[config.mk]
export PLATFORM = asap7
export DESIGN_NAME = beep_scheduler
export DESIGN_NICKNAME = d
export VERILOG_FILES = /design/src/rtl/beep_scheduler.sv
export SDC_FILE = /design/constraint.sdc
export NUM_CORES = 1
export LEC_CHECK = 0
export BUFFER_PORTS_ARGS = -buffer_cell BUFx2_ASAP7_75t_R
export CORE_ASPECT_RATIO = 2
export CORE_MARGIN = 1
export CORE_UTILIZATION = 35
export CORNER = BC
export DETAILED_ROUTE_END_ITERATION = 8
export GPL_TIMING_DRIVEN = 0
export PLACE_DENSITY_LB_ADDON = 0.3
export SYNTH_ARGS = -nofsm -noshare
export SYNTH_HDL_FRONTEND = slang
export SYNTH_SLANG_ARGS = --single-unit
export TNS_END_PERCENT = 10
[constraint.sdc]
# times in ps, capacitances in fF
create_clock -name clk -period 570 [get_ports clk]
set_input_delay 114 -clock clk [delete_from_list [all_inputs] [get_ports clk]]
set_output_delay 114 -clock clk [all_outputs]
set_load 3 [all_outputs]
[src/rtl/beep_scheduler.sv]
// ---------------------------------------------------------------------------
// beep_scheduler
//   Parking-sensor style buzzer scheduler. Distance samples are debounced into
//   a zone (0 = off, 1 = d5, 2 = d4, 3 = d3, 4 = d<=2). Each nonzero zone
//   selects a beep half-period. An overload request gives a continuous tone
//   with priority over everything. Mute silences distance beeping only.
//
// Parameters
//   HALF_P5/P4/P3/P2 : half-period in clk cycles for zones 1/2/3/4
//   STABLE_CNT       : consecutive matching samples needed to change zone (1..15)
//
// Ports
//   clk            : system clock, rising edge
//   rst            : asynchronous active-high reset
//   distance       : unsigned distance sample, qualified by distance_valid
//   distance_valid : one-cycle strobe marking a new sample
//   overload       : level, continuous tone request
//   mute           : level, silences distance beeping only
//   alarm          : registered buzzer drive
//   zone           : registered active zone
// ---------------------------------------------------------------------------
module beep_scheduler #(
  parameter int unsigned HALF_P5    = 25_000_000,
  parameter int unsigned HALF_P4    = 12_500_000,
  parameter int unsigned HALF_P3    = 6_250_000,
  parameter int unsigned HALF_P2    = 3_125_000,
  parameter int unsigned STABLE_CNT = 3
) (
  input  logic       clk,
  input  logic       rst,
  input  logic [7:0] distance,
  input  logic       distance_valid,
  input  logic       overload,
  input  logic       mute,
  output logic       alarm,
  output logic [2:0] zone
);

  localparam logic [3:0] STABLE = 4'(STABLE_CNT);

  typedef enum logic [1:0] {
    IDLE,
    ON,
    OFF,
    CONT
  } state_t;

  state_t      state;
  logic [2:0]  candidate;
  logic [2:0]  pending_zone;
  logic [3:0]  match_cnt;
  logic [25:0] phase_cnt;
  logic [25:0] half_m1;
  logic [25:0] zone_half_m1;
  logic        beep_allowed;

  // Distance to candidate zone.
  always_comb begin
    candidate = 3'd0;
    if (distance >= 8'd6)      candidate = 3'd0;
    else if (distance == 8'd5) candidate = 3'd1;
    else if (distance == 8'd4) candidate = 3'd2;
    else if (distance == 8'd3) candidate = 3'd3;
    else                       candidate = 3'd4;
  end

  // Half-period (minus one) of the currently active zone; latched at each
  // phase entry so a zone change never truncates a running phase.
  always_comb begin
    zone_half_m1 = '0;
    case (zone)
      3'd1:    zone_half_m1 = 26'(HALF_P5 - 1);
      3'd2:    zone_half_m1 = 26'(HALF_P4 - 1);
      3'd3:    zone_half_m1 = 26'(HALF_P3 - 1);
      3'd4:    zone_half_m1 = 26'(HALF_P2 - 1);
      default: zone_half_m1 = '0;
    endcase
  end

  assign beep_allowed = (zone != 3'd0) && !mute;

  // Debounce: zone follows pending_zone one edge after the match count
  // reaches STABLE_CNT. Cycles without a strobe leave everything untouched;
  // once matched, reloading zone with the same pending value is a no-op.
  always_ff @(posedge clk or posedge rst) begin
    if (rst) begin
      pending_zone <= '0;
      match_cnt    <= '0;
      zone         <= '0;
    end else begin
      if (match_cnt == STABLE) zone <= pending_zone;
      if (distance_valid) begin
        if (candidate == pending_zone) begin
          if (match_cnt != STABLE) match_cnt <= match_cnt + 4'd1;
        end else begin
          pending_zone <= candidate;
          match_cnt    <= 4'd1;
        end
      end
    end
  end

  // Beep FSM; alarm is registered alongside the state it decodes.
  always_ff @(posedge clk or posedge rst) begin
    if (rst) begin
      state     <= IDLE;
      alarm     <= 1'b0;
      phase_cnt <= '0;
      half_m1   <= '0;
    end else if (overload) begin
      state     <= CONT;
      alarm     <= 1'b1;
      phase_cnt <= '0;
    end else begin
      case (state)
        IDLE: begin
          phase_cnt <= '0;
          if (beep_allowed) begin
            state   <= ON;
            alarm   <= 1'b1;
            half_m1 <= zone_half_m1;
          end else begin
            alarm <= 1'b0;
          end
        end
        ON: begin
          if (!beep_allowed) begin
            state     <= IDLE;
            alarm     <= 1'b0;
            phase_cnt <= '0;
          end else if (phase_cnt == half_m1) begin
            state     <= OFF;
            alarm     <= 1'b0;
            phase_cnt <= '0;
            half_m1   <= zone_half_m1;
          end else begin
            alarm     <= 1'b1;
            phase_cnt <= phase_cnt + 26'd1;
          end
        end
        OFF: begin
          if (!beep_allowed) begin
            state     <= IDLE;
            alarm     <= 1'b0;
            phase_cnt <= '0;
          end else if (phase_cnt == half_m1) begin
            state     <= ON;
            alarm     <= 1'b1;
            phase_cnt <= '0;
            half_m1   <= zone_half_m1;
          end else begin
            alarm     <= 1'b0;
            phase_cnt <= phase_cnt + 26'd1;
          end
        end
        CONT: begin
          state     <= IDLE;
          alarm     <= 1'b0;
          phase_cnt <= '0;
        end
        default: begin
          state     <= IDLE;
          alarm     <= 1'b0;
          phase_cnt <= '0;
        end
      endcase
    end
  end

endmodule

* Word-level counts from Yosys, hierarchy flattened *
Index checks and enable logic that the tools add are counted.

word-level totals
  input bits = 13
  flip-flop bits (word level) = 65
  logic and storage cells = 73
  output and inout bits = 4

cells by class
  add/subtract/negate cells = 2
  order comparisons = 1
  reductions and logical operators = 11
  eq/ne operators = 21
  muxes and demuxes = 29
  bitwise operators = 2

operators by type and width
  kind                                                                                  count
  26-bit 2-to-1 mux                                                                     6
  26-bit one-hot mux with 2 select lines                                                2
  25-bit one-hot mux with 4 select lines                                                1
  26-bit by 1-bit adder with 26-bit output (second input constant)                      1
  26-bit == test                                                                        1
  8-bit by 3-bit == test with 1-bit output (second input constant)                      2
  2-bit 2-to-1 mux                                                                      6
  3-bit 2-to-1 mux                                                                      4
  8-bit by 2-bit == test with 1-bit output (second input constant)                      1
  8-bit by 3-bit greater-or-equal comparator with 1-bit output (second input constant)  1
  4-bit 2-to-1 mux                                                                      2
  4-bit inequality test (second input constant)                                         2
  2-bit one-hot mux with 4 select lines                                                 1
  3-bit by 2-bit == test with 1-bit output (second input constant)                      2
  1-bit 2-to-1 mux                                                                      6
  2-bit by 1-bit inequality test with 1-bit output (second input constant)              3
  5-bit AND reduction                                                                   1
  4-bit by 1-bit adder with 4-bit output (second input constant)                        1
  2-bit == test (second input constant)                                                 2
  4-bit by 2-bit == test with 1-bit output (second input constant)                      1
  4-bit by 2-bit inequality test with 1-bit output (second input constant)              1
  1-bit one-hot mux with 4 select lines                                                 1
  2-bit AND reduction                                                                   2
  2-bit OR reduction                                                                    2
  other kinds (13)                                                                      14

* Depth between registers and ports, before layout *
Gate-level depths: netlist of run 1.

  depth after elaboration = 8
  gate-level depth with buffers = 8
  depth with buffers taken out = 6

* Least setup slack after synthesis of run 1 *
No wires, ideal clock.

  path kind = input -> register
  from = input distance[5]
  to = register match_cnt[2]
  path slack = 297.1 ps
  stages = 6
  arrival time = 257.5 ps
  setup time = 15.4 ps
  data required time = 554.6 ps
  path through = OR5x1 OR3x1 XNOR2x2 OAI21x1 OR4x1 OAI21x1

on the way
  cells in the longest elaborated chain, start to end = 8

RTL lines
  what                                                               line  source
  start: declaration                                                 31    input logic [7:0] distance,
  8-bit by 2-bit == test with 1-bit output                           63    else if (distance == 8'd3) candidate = 3'd3;
  3-bit 2-to-1 mux                                                   63
  3-bit 2-to-1 mux                                                   62    else if (distance == 8'd4) candidate = 3'd2;
  3-bit 2-to-1 mux                                                   61    else if (distance == 8'd5) candidate = 3'd1;
  3-bit 2-to-1 mux (*)                                               60    if (distance >= 8'd6) candidate = 3'd0;
  3-bit == test (*)                                                  93    if (candidate == pending_zone) begin
  2-bit by 1-bit inequality test with 1-bit output (no source line)  -
  2-bit AND reduction (no source line)                               -
  end signal: assignment                                             94    if (match_cnt != STABLE) match_cnt <= match_cnt + 4'd1;
  end: declaration                                                   51    logic [3:0] match_cnt;

Every way passes the cells marked *; elsewhere a longest branch is shown, timed or not.
A chain may end at the register's enable or synchronous reset.

* Final worst setup path of run 1 *
  from = register phase_cnt[0]
  to = register phase_cnt[25]

on the way
  cells in the longest elaborated chain, start to end = 5

RTL lines
  what                                                                               line      source
  start: declaration                                                                 52        logic [25:0] phase_cnt;
  start signal: assignment                                                           138       phase_cnt <= phase_cnt + 26'd1;
  start signal: assignment                                                           153       phase_cnt <= phase_cnt + 26'd1;
  26-bit by 1-bit adder with 26-bit output / 26-bit == test (equally long branches)  -
  26-bit 2-to-1 mux (*)                                                              131, 146
  26-bit 2-to-1 mux (*)                                                              127       if (!beep_allowed) begin
  26-bit one-hot mux with 2 select lines (*)                                         115       case (state)
  26-bit 2-to-1 mux (*)                                                              110       end else if (overload) begin

Marks and branches as above.

==> results.cfg, run 1 <==
[logic_synthesis]
yosys.area.top_type_share_pct = 43.0
synthesis.instances = 310
seq_area_frac_synth_pct = 43.0
synth_unique_cells = 35
synthArstFlopShare_pct = 100
yosysMostFrequentCell = DFFASRHQNx1_ASAP7_75t_R
synth_top_flop_cell = DFFASRHQNx1_ASAP7_75t_R
yosys.area.top_type = DFFASRHQNx1_ASAP7_75t_R
synth_seq_cells = 51
mappedNetlistArea_sq_um = 44.9
synth_area_per_cell_sq_um = 0.145
synthTopCellsByArea = DFFASRHQNx1_ASAP7_75t_R 43%, AND3x1_ASAP7_75t_R 6.4%, NAND2x1_ASAP7_75t_R 4.7%
ys_top_cells_by_count = 51 x DFFASRHQNx1_ASAP7_75t_R, 33 x AND3x1_ASAP7_75t_R, 32 x INVx1_ASAP7_75t_R, 24 x NAND2x1_ASAP7_75t_R
yosys_warnings = 1

[worst_setup_path]
crit_fanout = 8
setup.worst_path.end_class = flip-flop
cp_data_arrival_time_ps = 305
worst_ep_required_time_ps = 602
timing.setup.critical_path_class = reg2reg
start_kind = flip-flop

[route]
final_routed_drc_violation_total = 0
m2_length_um = 318
first_pass_iters = 4
detail_route.wirelength_um = 802
via_count = 2982
route.detailed.wl_per_inst_um = 1.59
dr.first_iter.drc_count = 76
ant_nets = 0
m4_length_um = 44
m3_length_um = 414
post_drt_via_cell_ratio = 5.93

[global_routing]
number_of_global_route_vias_before_repair = 2771
grt.total_usage_pct = 5.79
gr-total-overflow = 0
grt_pass1_wl_um = 1320
grt_start_max_net_pins = 21

[power_and_ir_drop]
vdd_ir_drop_max_mv = 2.76
p_comb_share_pct = 47.1
total_switching_power_uw = 189
internal_power_of_the_cells_uw = 328
leakage_uw = 0.0255
switching_share_pct = 36.6
powerDensity_mw_per_mm2 = 9670
power_frac_clock_pct = 19.2
seqPwrFrac_pct = 33.7

[clocking]
cts-resized-gates = 0
clock_tree.htree_level_count = 2
postCtsHoldBufs = 0
cts.sinks = 51
cts-buffers-inserted = 5
clkSlewWorstSetupHoldPaths_ps = 21
cts_setup_buffers = 0
clock_tree_from_tritoncts = built
clock_latency_on_the_worst_skew_pair_ps = 45
cts.path.max_buffers = 2
clock-root-buffer = BUFx4_ASAP7_75t_R

[placed_design]
placed_wire_length_estimate_um = 624
place.detailed.instances = 495
gpl.final_weighted_congestion = 0.545
io_buffers = 15

[timing]
setup_viol = 0
post-route-min-period_ps = 274
max_clock_freq_mhz = 3660
timing.final.max_slew_violations = 0
final.setup_skew_ps = 4.58
slew-limit-headroom_pct = 68.2
unrepaired_setup_endpoints_after_global_routing = false
timing_worst_slew_pin_value_ps = 102
summed_negative_setup_slack_over_all_endpoints_ps = 0
timing.final.hold_violations = 0
layout_worst_path_cycle_share_pct = 48.0

[floorplan]
die_height_um = 18.0
floorplan.io_pins = 17
initial_utilization_pct = 35.5
die_area_sq_um = 180
die_wd_um = 10.0
core-area_sq_um = 126
num_rows = 59

[outcome]
run_status = complete, no violations

[finish]
layout_area_overhead_pct = 18.8
insertedDiodeCount = 0
finish.net_count = 397
layout-drive-gt1-share_pct = 28.6
instances_no_fill = 503
fillCellCount = 660

[hold_path]
worstHoldPathType = reg2reg

[run]
max_cap_violations = 0
-- metal layers --
metal	vias up	share of wire, %	global-route usage, %
M5	0	3.0	2.16
M7	-	0	0
M1	1176	-	-
M2	1686	40	13.2
M3	101	52	11.8
M4	19	5.5	1.14
M6	0	0	0
-- worst paths after layout --
| kind | from | cells after the start | end | slack (ps) |
|---|---|---|---|---|
| min in group asynchronous | rst | 2 | match_cnt[1]$_DFFE_PP0P_ | 89 |
| max reg2reg | phase_cnt[0]$_DFF_PP0_ | 7 | phase_cnt[25]$_DFF_PP0_ | 296 |
| min | half_m1[19]$_DFFE_PP0P_ | 1 | half_m1[19]$_DFFE_PP0P_ | 42 |
| min reg2reg | half_m1[19]$_DFFE_PP0P_ | 1 | half_m1[19]$_DFFE_PP0P_ | 42 |
| max in group asynchronous | rst | 3 | phase_cnt[20]$_DFF_PP0_ | 424 |
| max | phase_cnt[0]$_DFF_PP0_ | 7 | phase_cnt[25]$_DFF_PP0_ | 296 |
-- metrics by stage --
| step | utilization [%] | setup slack [ps] | power [uW] | instance area, sq um | hold slack, ps |
|---|---|---|---|---|---|
| 2_1_floorplan | - | 297 | 389 | 47.1 | 40.0 |
| 3_3_place_gp | 40.9 | 278 | 419 | 51.7 | 41.4 |
| 3_5_place_dp | 41.3 | 278 | 422 | 52.2 | 42.2 |
| 4_1_cts | 42.2 | 297 | 520 | 53.4 | 42.3 |
| 5_1_grt | 42.2 | 288 | 537 | 53.4 | 43.8 |
| 6_report | 42.2 | 296 | 517 | 53.4 | 41.8 |
-- cell usage in the layout, fill, tap and decap left out, drive strengths merged --
master and count:
AND2 12, AND3 33, AND4 1, AND5 1, AO21 16, AO211 1
AO221 3, AO31 1, AOI21 10, AOI211 3, AOI22 3, BUF 37
DFFASRHQN 51, INV 32, NAND2 24, NAND3 3, NOR2 6, NOR3 1
OA21 18, OA211 7, OA221 2, OAI21 5, OAI22 1, OR2 8
OR3 20, OR4 8, OR5 7, TIEHI 51, XNOR2 13, XOR2 7
-- state kept, by name, summed over array words and instances (netlist names) --
| signal | flops |
|---|---|
| phase_cnt | 26 |
| half_m1 | 12 |
| match_cnt | 4 |
| pending_zone | 3 |
| zone | 3 |
| state | 2 |
| alarm | 1 |
-- cells by family (layout without fill, tap and decap cells) --
kind of cell | Yosys count | count (layout) | share of synthesized area [%]
compound gates | 70 | 70 | 18.4
buf+inv | 44 | 69 | 5.39
other cells | 1 | 51 | 0.0973
simple gates | 124 | 124 | 25.9
xor+xnor | 20 | 20 | 7.14
flops | 51 | 51 | 43.0
-- worst max-delay path, cell delays in order (launching register included) --
cell and delay (ps):
DFFASRHQNx1_ASAP7_75t_R 60, OR5x2_ASAP7_75t_R 49, OR5x1_ASAP7_75t_R 38, BUFx6f_ASAP7_75t_R 17, OR3x1_ASAP7_75t_R 29, OR3x1_ASAP7_75t_R 28
XOR2x2_ASAP7_75t_R 26, AND2x2_ASAP7_75t_R 14
-- cell type report --
cell class	instances	area, sq um	area share (%)
Buffer	12	1.02	1.91
Clock buffer	8	1.21	2.27
Inverter	32	1.40	2.62
Multi-Input combinational cell	214	23.1	43.3
Sequential cell	51	19.3	36.2
Tap cell	118	3.44	6.44
Tie cell	51	2.23	4.18
Timing Repair Buffer	17	1.62	3.03
-- power groups by stage --
stage / clock network [uW] / logic (uW) / registers (uW)
floorplan: 0 / 219 / 171
global placement: 0 / 241 / 178
detailed placement: 0 / 244 / 178
CTS: 101 / 244 / 175
global route: 105 / 255 / 177
finish: 99.3 / 243 / 174
Power figures use the tool's default switching activity.
==> inputs of run 2 (changes only) <==
clock period = 280 ps   (was 570 ps; I/O delays follow)
==> run 2 against run 1 <==
  * Critical path depth stayed put
  * Count of clock-buffer cells in the layout is the same
  * Cell area increased by 0.49%
  * Worst hold slack got worse by 16 ps
  * Flip-flop and latch count unchanged
  * Cell count is 0.60% higher
  * Worst setup slack got worse by 290 ps
  * Critical path type unchanged
  * Routed wire length increased by 0.25%
  * Largest power group unchanged
  * Total power up 100%
  * Largest cell class unchanged
  * Combinational power grew 110%
  * Via count grew 0.34%
  * Sequential share of layout area down 0.18 points
==> results.cfg, run 2 (synthesis gave the netlist of run 1 again) <==
[route]
post_drt_via_cell_ratio = 5.91
final_routed_drc_violation_total = 0
route.detailed.wl_per_inst_um = 1.59
first_pass_iters = 4
via_count = 2992
dr.first_iter.drc_count = 81
detail_route.wirelength_um = 804
ant_nets = 0

[worst_setup_path]
regToRegEndpoint = phase_cnt[25]$_DFF_PP0_
cp_data_arrival_time_ps = 304
regToRegStartpoint = phase_cnt[1]$_DFF_PP0_
setup.worst_path.end_class = flip-flop
worst_ep_required_time_ps = 314
timing.critical_path.from = phase_cnt[1]$_DFF_PP0_
timing.reg2reg.worst_path_depth = 7
timing.setup.critical_path_class = reg2reg
start_kind = flip-flop
crit_fanout = 8
slack_of_the_worst_reg_to_reg_path_ps = 9

[timing]
final.setup_skew_ps = 4.55
summed_negative_setup_slack_over_all_endpoints_ps = 0
unrepaired_setup_endpoints_after_global_routing = false
max_clock_freq_mhz = 3690
timing.final.hold_violations = 0
layout_worst_path_cycle_share_pct = 96.8
slew-limit-headroom_pct = 68.2
post-route-min-period_ps = 271
timing_worst_slew_pin_value_ps = 102
timing.final.max_slew_violations = 0
worst_hold_margin_ps = 25.3
setup_viol = 0

[power_and_ir_drop]
seqPwrFrac_pct = 33.4
p_comb_share_pct = 47.5
powerDensity_mw_per_mm2 = 19700
switching_share_pct = 36.5
vdd_ir_drop_max_mv = 5.62
internal_power_of_the_cells_uw = 671
leakage_uw = 0.0259
power_frac_clock_pct = 19.1
total_switching_power_uw = 386
power_uw = 1060

[finish]
regMostFlops = phase_cnt
largest_regs = phase_cnt x26, half_m1 x12, match_cnt x4
leading_cell_types_in_the_layout_fill_and_taps_excluded = 51 x DFFASRHQNx1_ASAP7_75t_R, 51 x TIEHIx1_ASAP7_75t_R, 33 x AND3x1_ASAP7_75t_R
finish.net_count = 400
final_core_utilization_pct = 42.4
layout-drive-gt1-share_pct = 29.1
layout_area_overhead_pct = 19.4
insertedDiodeCount = 0
max_ffs_per_register = 26
instances_no_fill = 506

[hold_path]
timing.hold.worst_path_depth = 2
hold_end = pending_zone[0]$_DFFE_PP0P_
worstHoldPathType = in2reg
worst_min_delay_path_startpoint = distance_valid

[clocking]
cts-buffers-inserted = 5
clock_latency_on_the_worst_skew_pair_ps = 45
cts-resized-gates = 0
cts_setup_buffers = 0
postCtsHoldBufs = 0
clock-root-buffer = BUFx4_ASAP7_75t_R
clock_tree_from_tritoncts = built
clock_tree.htree_level_count = 2
cts.sinks = 51
cts.path.max_buffers = 2
clkSlewWorstSetupHoldPaths_ps = 22

[run]
max_cap_violations = 0

[floorplan]
num_rows = 59
core-area_sq_um = 126
die_area_sq_um = 180
initial_utilization_pct = 35.5
die_wd_um = 10.0
floorplan.io_pins = 17
die_height_um = 18.0

[outcome]
run_status = complete, no violations

[global_routing]
gr-total-overflow = 0
grt_start_max_net_pins = 21
grt_pass1_wl_um = 1320
grt.total_usage_pct = 5.79
number_of_global_route_vias_before_repair = 2771

[placed_design]
io_buffers = 15
place.detailed.instances = 495
placed_wire_length_estimate_um = 624
gpl.final_weighted_congestion = 0.545
run 2: cell types whose count changed in the layout (fill, tap and decap cells not counted), sizes merged:
cell | before | now
BUF | 37 | 40
run 2: stage by stage:
stage	area, sq um	worst slack (ps)
after floorplan	47.1	24.8
after global placement	51.7	11.0
after detailed placement	52.2	10.4
after CTS	53.4	7.01
after global routing	53.7	2.76
final	53.7	9.04
run 2: cell type report:
cell class | count | area, sq um
buffer | 12 | 1.02
clock buffer | 8 | 1.21
fill | 658 | 72.8
inverter | 32 | 1.40
multi-input combinational | 214 | 23.1
sequential | 51 | 19.3
tap | 118 | 3.44
tie | 51 | 2.23
timing repair buffer | 20 | 1.88
run 2: worst max path at each step:
stage	depth (start not counted)	endpoint	slack, ps
final	7	phase_cnt[25]$_DFF_PP0_	9
after global routing	7	phase_cnt[25]$_DFF_PP0_	3
after CTS	7	phase_cnt[25]$_DFF_PP0_	7
after floorplan	7	phase_cnt[25]$_DFF_PP0_	25
after global placement	7	phase_cnt[25]$_DFF_PP0_	11
after detailed placement	7	phase_cnt[25]$_DFF_PP0_	10
run 2: critical path, cell delays in order (launching register included):
cell	delay, ps
DFFASRHQNx1_ASAP7_75t_R	57
OR5x2_ASAP7_75t_R	49
OR5x1_ASAP7_75t_R	38
BUFx6f_ASAP7_75t_R	17
OR3x1_ASAP7_75t_R	29
OR3x1_ASAP7_75t_R	28
XOR2x2_ASAP7_75t_R	26
AND2x2_ASAP7_75t_R	14
run 2: routing by layer:
metal,wire [um],vias to the layer above,GRT usage [%]
M4,42,19,1.14
M3,416,97,11.8
M1,-,1182,-
M6,0,0,0
M5,24,0,2.16
M2,321,1694,13.2
M7,0,-,0
run 2: power groups by stage:
stage | sequential, uW | clock [uW] | combinational, uW
after floorplan | 347 | 0 | 445
after CTS | 355 | 206 | 497
final | 353 | 202 | 501
after global routing | 358 | 214 | 526
after detailed placement | 362 | 0 | 496
after global placement | 362 | 0 | 491
==> inputs of run 3 (changes only) <==
MAX_ROUTING_LAYER = M5   (was unset)
PLACE_DENSITY_LB_ADDON = 0.15   (was 0.3)
==> run 3 against run 2 <==
  * Via count increased by 0.50%
  * Die area unchanged
  * Clock skew decreased by 0.87 ps
  * Flip-flop and latch count unchanged
  * First-iteration DRC count decreased by 25%
  * Critical path type unchanged
==> results.cfg, run 3 (synthesis gave the netlist of run 1 again) <==
[clocking]
clock_tree_from_tritoncts = built
clock-root-buffer = BUFx4_ASAP7_75t_R
cts-resized-gates = 0
cts.sinks = 51
clkSlewWorstSetupHoldPaths_ps = 23
clock_latency_on_the_worst_skew_pair_ps = 45
clock_tree.htree_level_count = 2
cts.path.max_buffers = 2
cts-buffers-inserted = 5

[floorplan]
die_height_um = 18.0
core-area_sq_um = 126
die_area_sq_um = 180
floorplan.io_pins = 17
die_wd_um = 10.0
num_rows = 59
initial_utilization_pct = 35.5

[finish]
leading_cell_types_in_the_layout_fill_and_taps_excluded = 51 x DFFASRHQNx1_ASAP7_75t_R, 51 x TIEHIx1_ASAP7_75t_R, 33 x AND3x1_ASAP7_75t_R
fillCellCount = 633
finish.net_count = 398
insertedDiodeCount = 0
max_ffs_per_register = 26
regMostFlops = phase_cnt
layout-drive-gt1-share_pct = 28.8
finish.instance_area_sq_um = 53.2
layout_area_overhead_pct = 18.3
largest_regs = phase_cnt x26, half_m1 x12, match_cnt x4

[timing]
timing_worst_slew_pin_value_ps = 102
max_clock_freq_mhz = 3660
final_critical_path_setup_slack_ps = 6.67
post-route-min-period_ps = 273
final.setup_skew_ps = 3.67
setup_viol = 0
summed_negative_setup_slack_over_all_endpoints_ps = 0
timing.final.max_slew_violations = 0
layout_worst_path_cycle_share_pct = 97.6
unrepaired_setup_endpoints_after_global_routing = false
timing.final.hold_violations = 0
slew-limit-headroom_pct = 68.1

[worst_setup_path]
regToRegEndpoint = phase_cnt[25]$_DFF_PP0_
start_kind = flip-flop
timing.critical_path.slowest_stage_cell = DFFASRHQNx1_ASAP7_75t_R
timing.setup.critical_path_class = reg2reg
slack_of_the_worst_reg_to_reg_path_ps = 7
worst_ep_required_time_ps = 312
cp_data_arrival_time_ps = 305
worstPathCellList = OR5x2, OR5x1, BUFx6f, OR3x1, OR3x1, XOR2x2, AND2x2
critical_path.most_common_cell = OR3x1_ASAP7_75t_R
crit_fanout = 8
critPathMaxStageDelay_ps = 56
setup.worst_path.end_class = flip-flop
timing.reg2reg.worst_path_depth = 7
regToRegStartpoint = phase_cnt[3]$_DFF_PP0_

[route]
dr.first_iter.drc_count = 61
via_count = 3007
first_pass_iters = 3
final_routed_drc_violation_total = 0
ant_nets = 0
post_drt_via_cell_ratio = 5.97
route.detailed.wl_per_inst_um = 1.65
detail_route.wirelength_um = 831

[global_routing]
gr-total-overflow = 0
grt_start_max_net_pins = 22
grt.total_usage_pct = 7.78
number_of_global_route_vias_before_repair = 2863
grt_pass1_wl_um = 1370

[outcome]
run_status = complete, no violations

[power_and_ir_drop]
vdd_ir_drop_max_mv = 5.44
leakage_uw = 0.0253
power_uw = 1020
powerDensity_mw_per_mm2 = 19100

[placed_design]
detailed_place.area_sq_um = 52.2
place_worst_setup_slack_ps = 11.9
io_buffers = 15
gpl.final_weighted_congestion = 0.550
placed_wire_length_estimate_um = 658

[hold_path]
timing.hold.worst_path_depth = 2
worstHoldPathType = in2reg
worst_min_delay_path_startpoint = distance_valid
hold_end = match_cnt[2]$_DFFE_PP0P_

[run]
max_cap_violations = 0
==> run 3: final cells by class <==
type / count / area [sq um] / share of cell area, %
Multi-Input combinational cell: 214 / 23.1 / 43.5
Timing Repair Buffer: 18 / 1.68 / 3.15
Tap cell: 118 / 3.44 / 6.47
Sequential cell: 51 / 19.3 / 36.4
Clock buffer: 6 / 0.744 / 1.40
Inverter: 32 / 1.40 / 2.63
Tie cell: 51 / 2.23 / 4.20
Buffer: 12 / 1.02 / 1.92
Clock inverter: 2 / 0.175 / 0.329
==> run 3: layer usage <==
metal | global-route usage (%) | up-vias | wire length [um]
M1 | - | 1178 | -
M2 | 13.4 | 1727 | 333
M3 | 12.6 | 83 | 446
M4 | 1.04 | 19 | 27
M5 | 1.91 | 0 | 23
M6 | - | 0 | 0
M7 | - | - | 0
==> run 3: repair_timing <==
item,in CTS,in global routing
setup endpoints to repair,0,1
setup buffers,0,1
hold buffers,0,0
==> run 3: report_power, final <==
group          internal (uW)  switching (uW)  leakage, uW  total, uW
clock                   71.9            94.9     0.000739        167
sequential               284            67.7      0.00548        352
combinational            269             230       0.0190        499
total                    625             393       0.0253       1020
==> run 3: worst max-delay path by stage <==
stage / from / to / cells after the start / slack (ps)
finish: phase_cnt[3]$_DFF_PP0_ / phase_cnt[25]$_DFF_PP0_ / 7 / 7
detailed placement: phase_cnt[0]$_DFF_PP0_ / phase_cnt[25]$_DFF_PP0_ / 7 / 12
global route: phase_cnt[3]$_DFF_PP0_ / phase_cnt[25]$_DFF_PP0_ / 7 / 0.9
global placement: phase_cnt[0]$_DFF_PP0_ / phase_cnt[25]$_DFF_PP0_ / 7 / 12
CTS: phase_cnt[0]$_DFF_PP0_ / phase_cnt[25]$_DFF_PP0_ / 7 / 6
floorplan: phase_cnt[0]$_DFF_PP0_ / phase_cnt[25]$_DFF_PP0_ / 7 / 25
==> run 3: through the flow <==
| stage | instances | hold slack (ps) | util [%] |
|---|---|---|---|
| after global placement | 493 | 42.1 | 40.9 |
| after detailed placement | 495 | 42.2 | 41.2 |
| after CTS | 503 | 22.8 | 42.0 |
| final | 504 | 24.3 | 42.0 |
| after floorplan | 360 | 40.0 | - |
| after global routing | 504 | 22.3 | 42.0 |
==> run 3: critical path, delay by kind of cell (launching register included) <==
family,cells,cell delay (ps)
buffers and inverters,1,17
xor gates and xnor gates,1,26
and+or+nand+nor,5,158
DFF,1,56
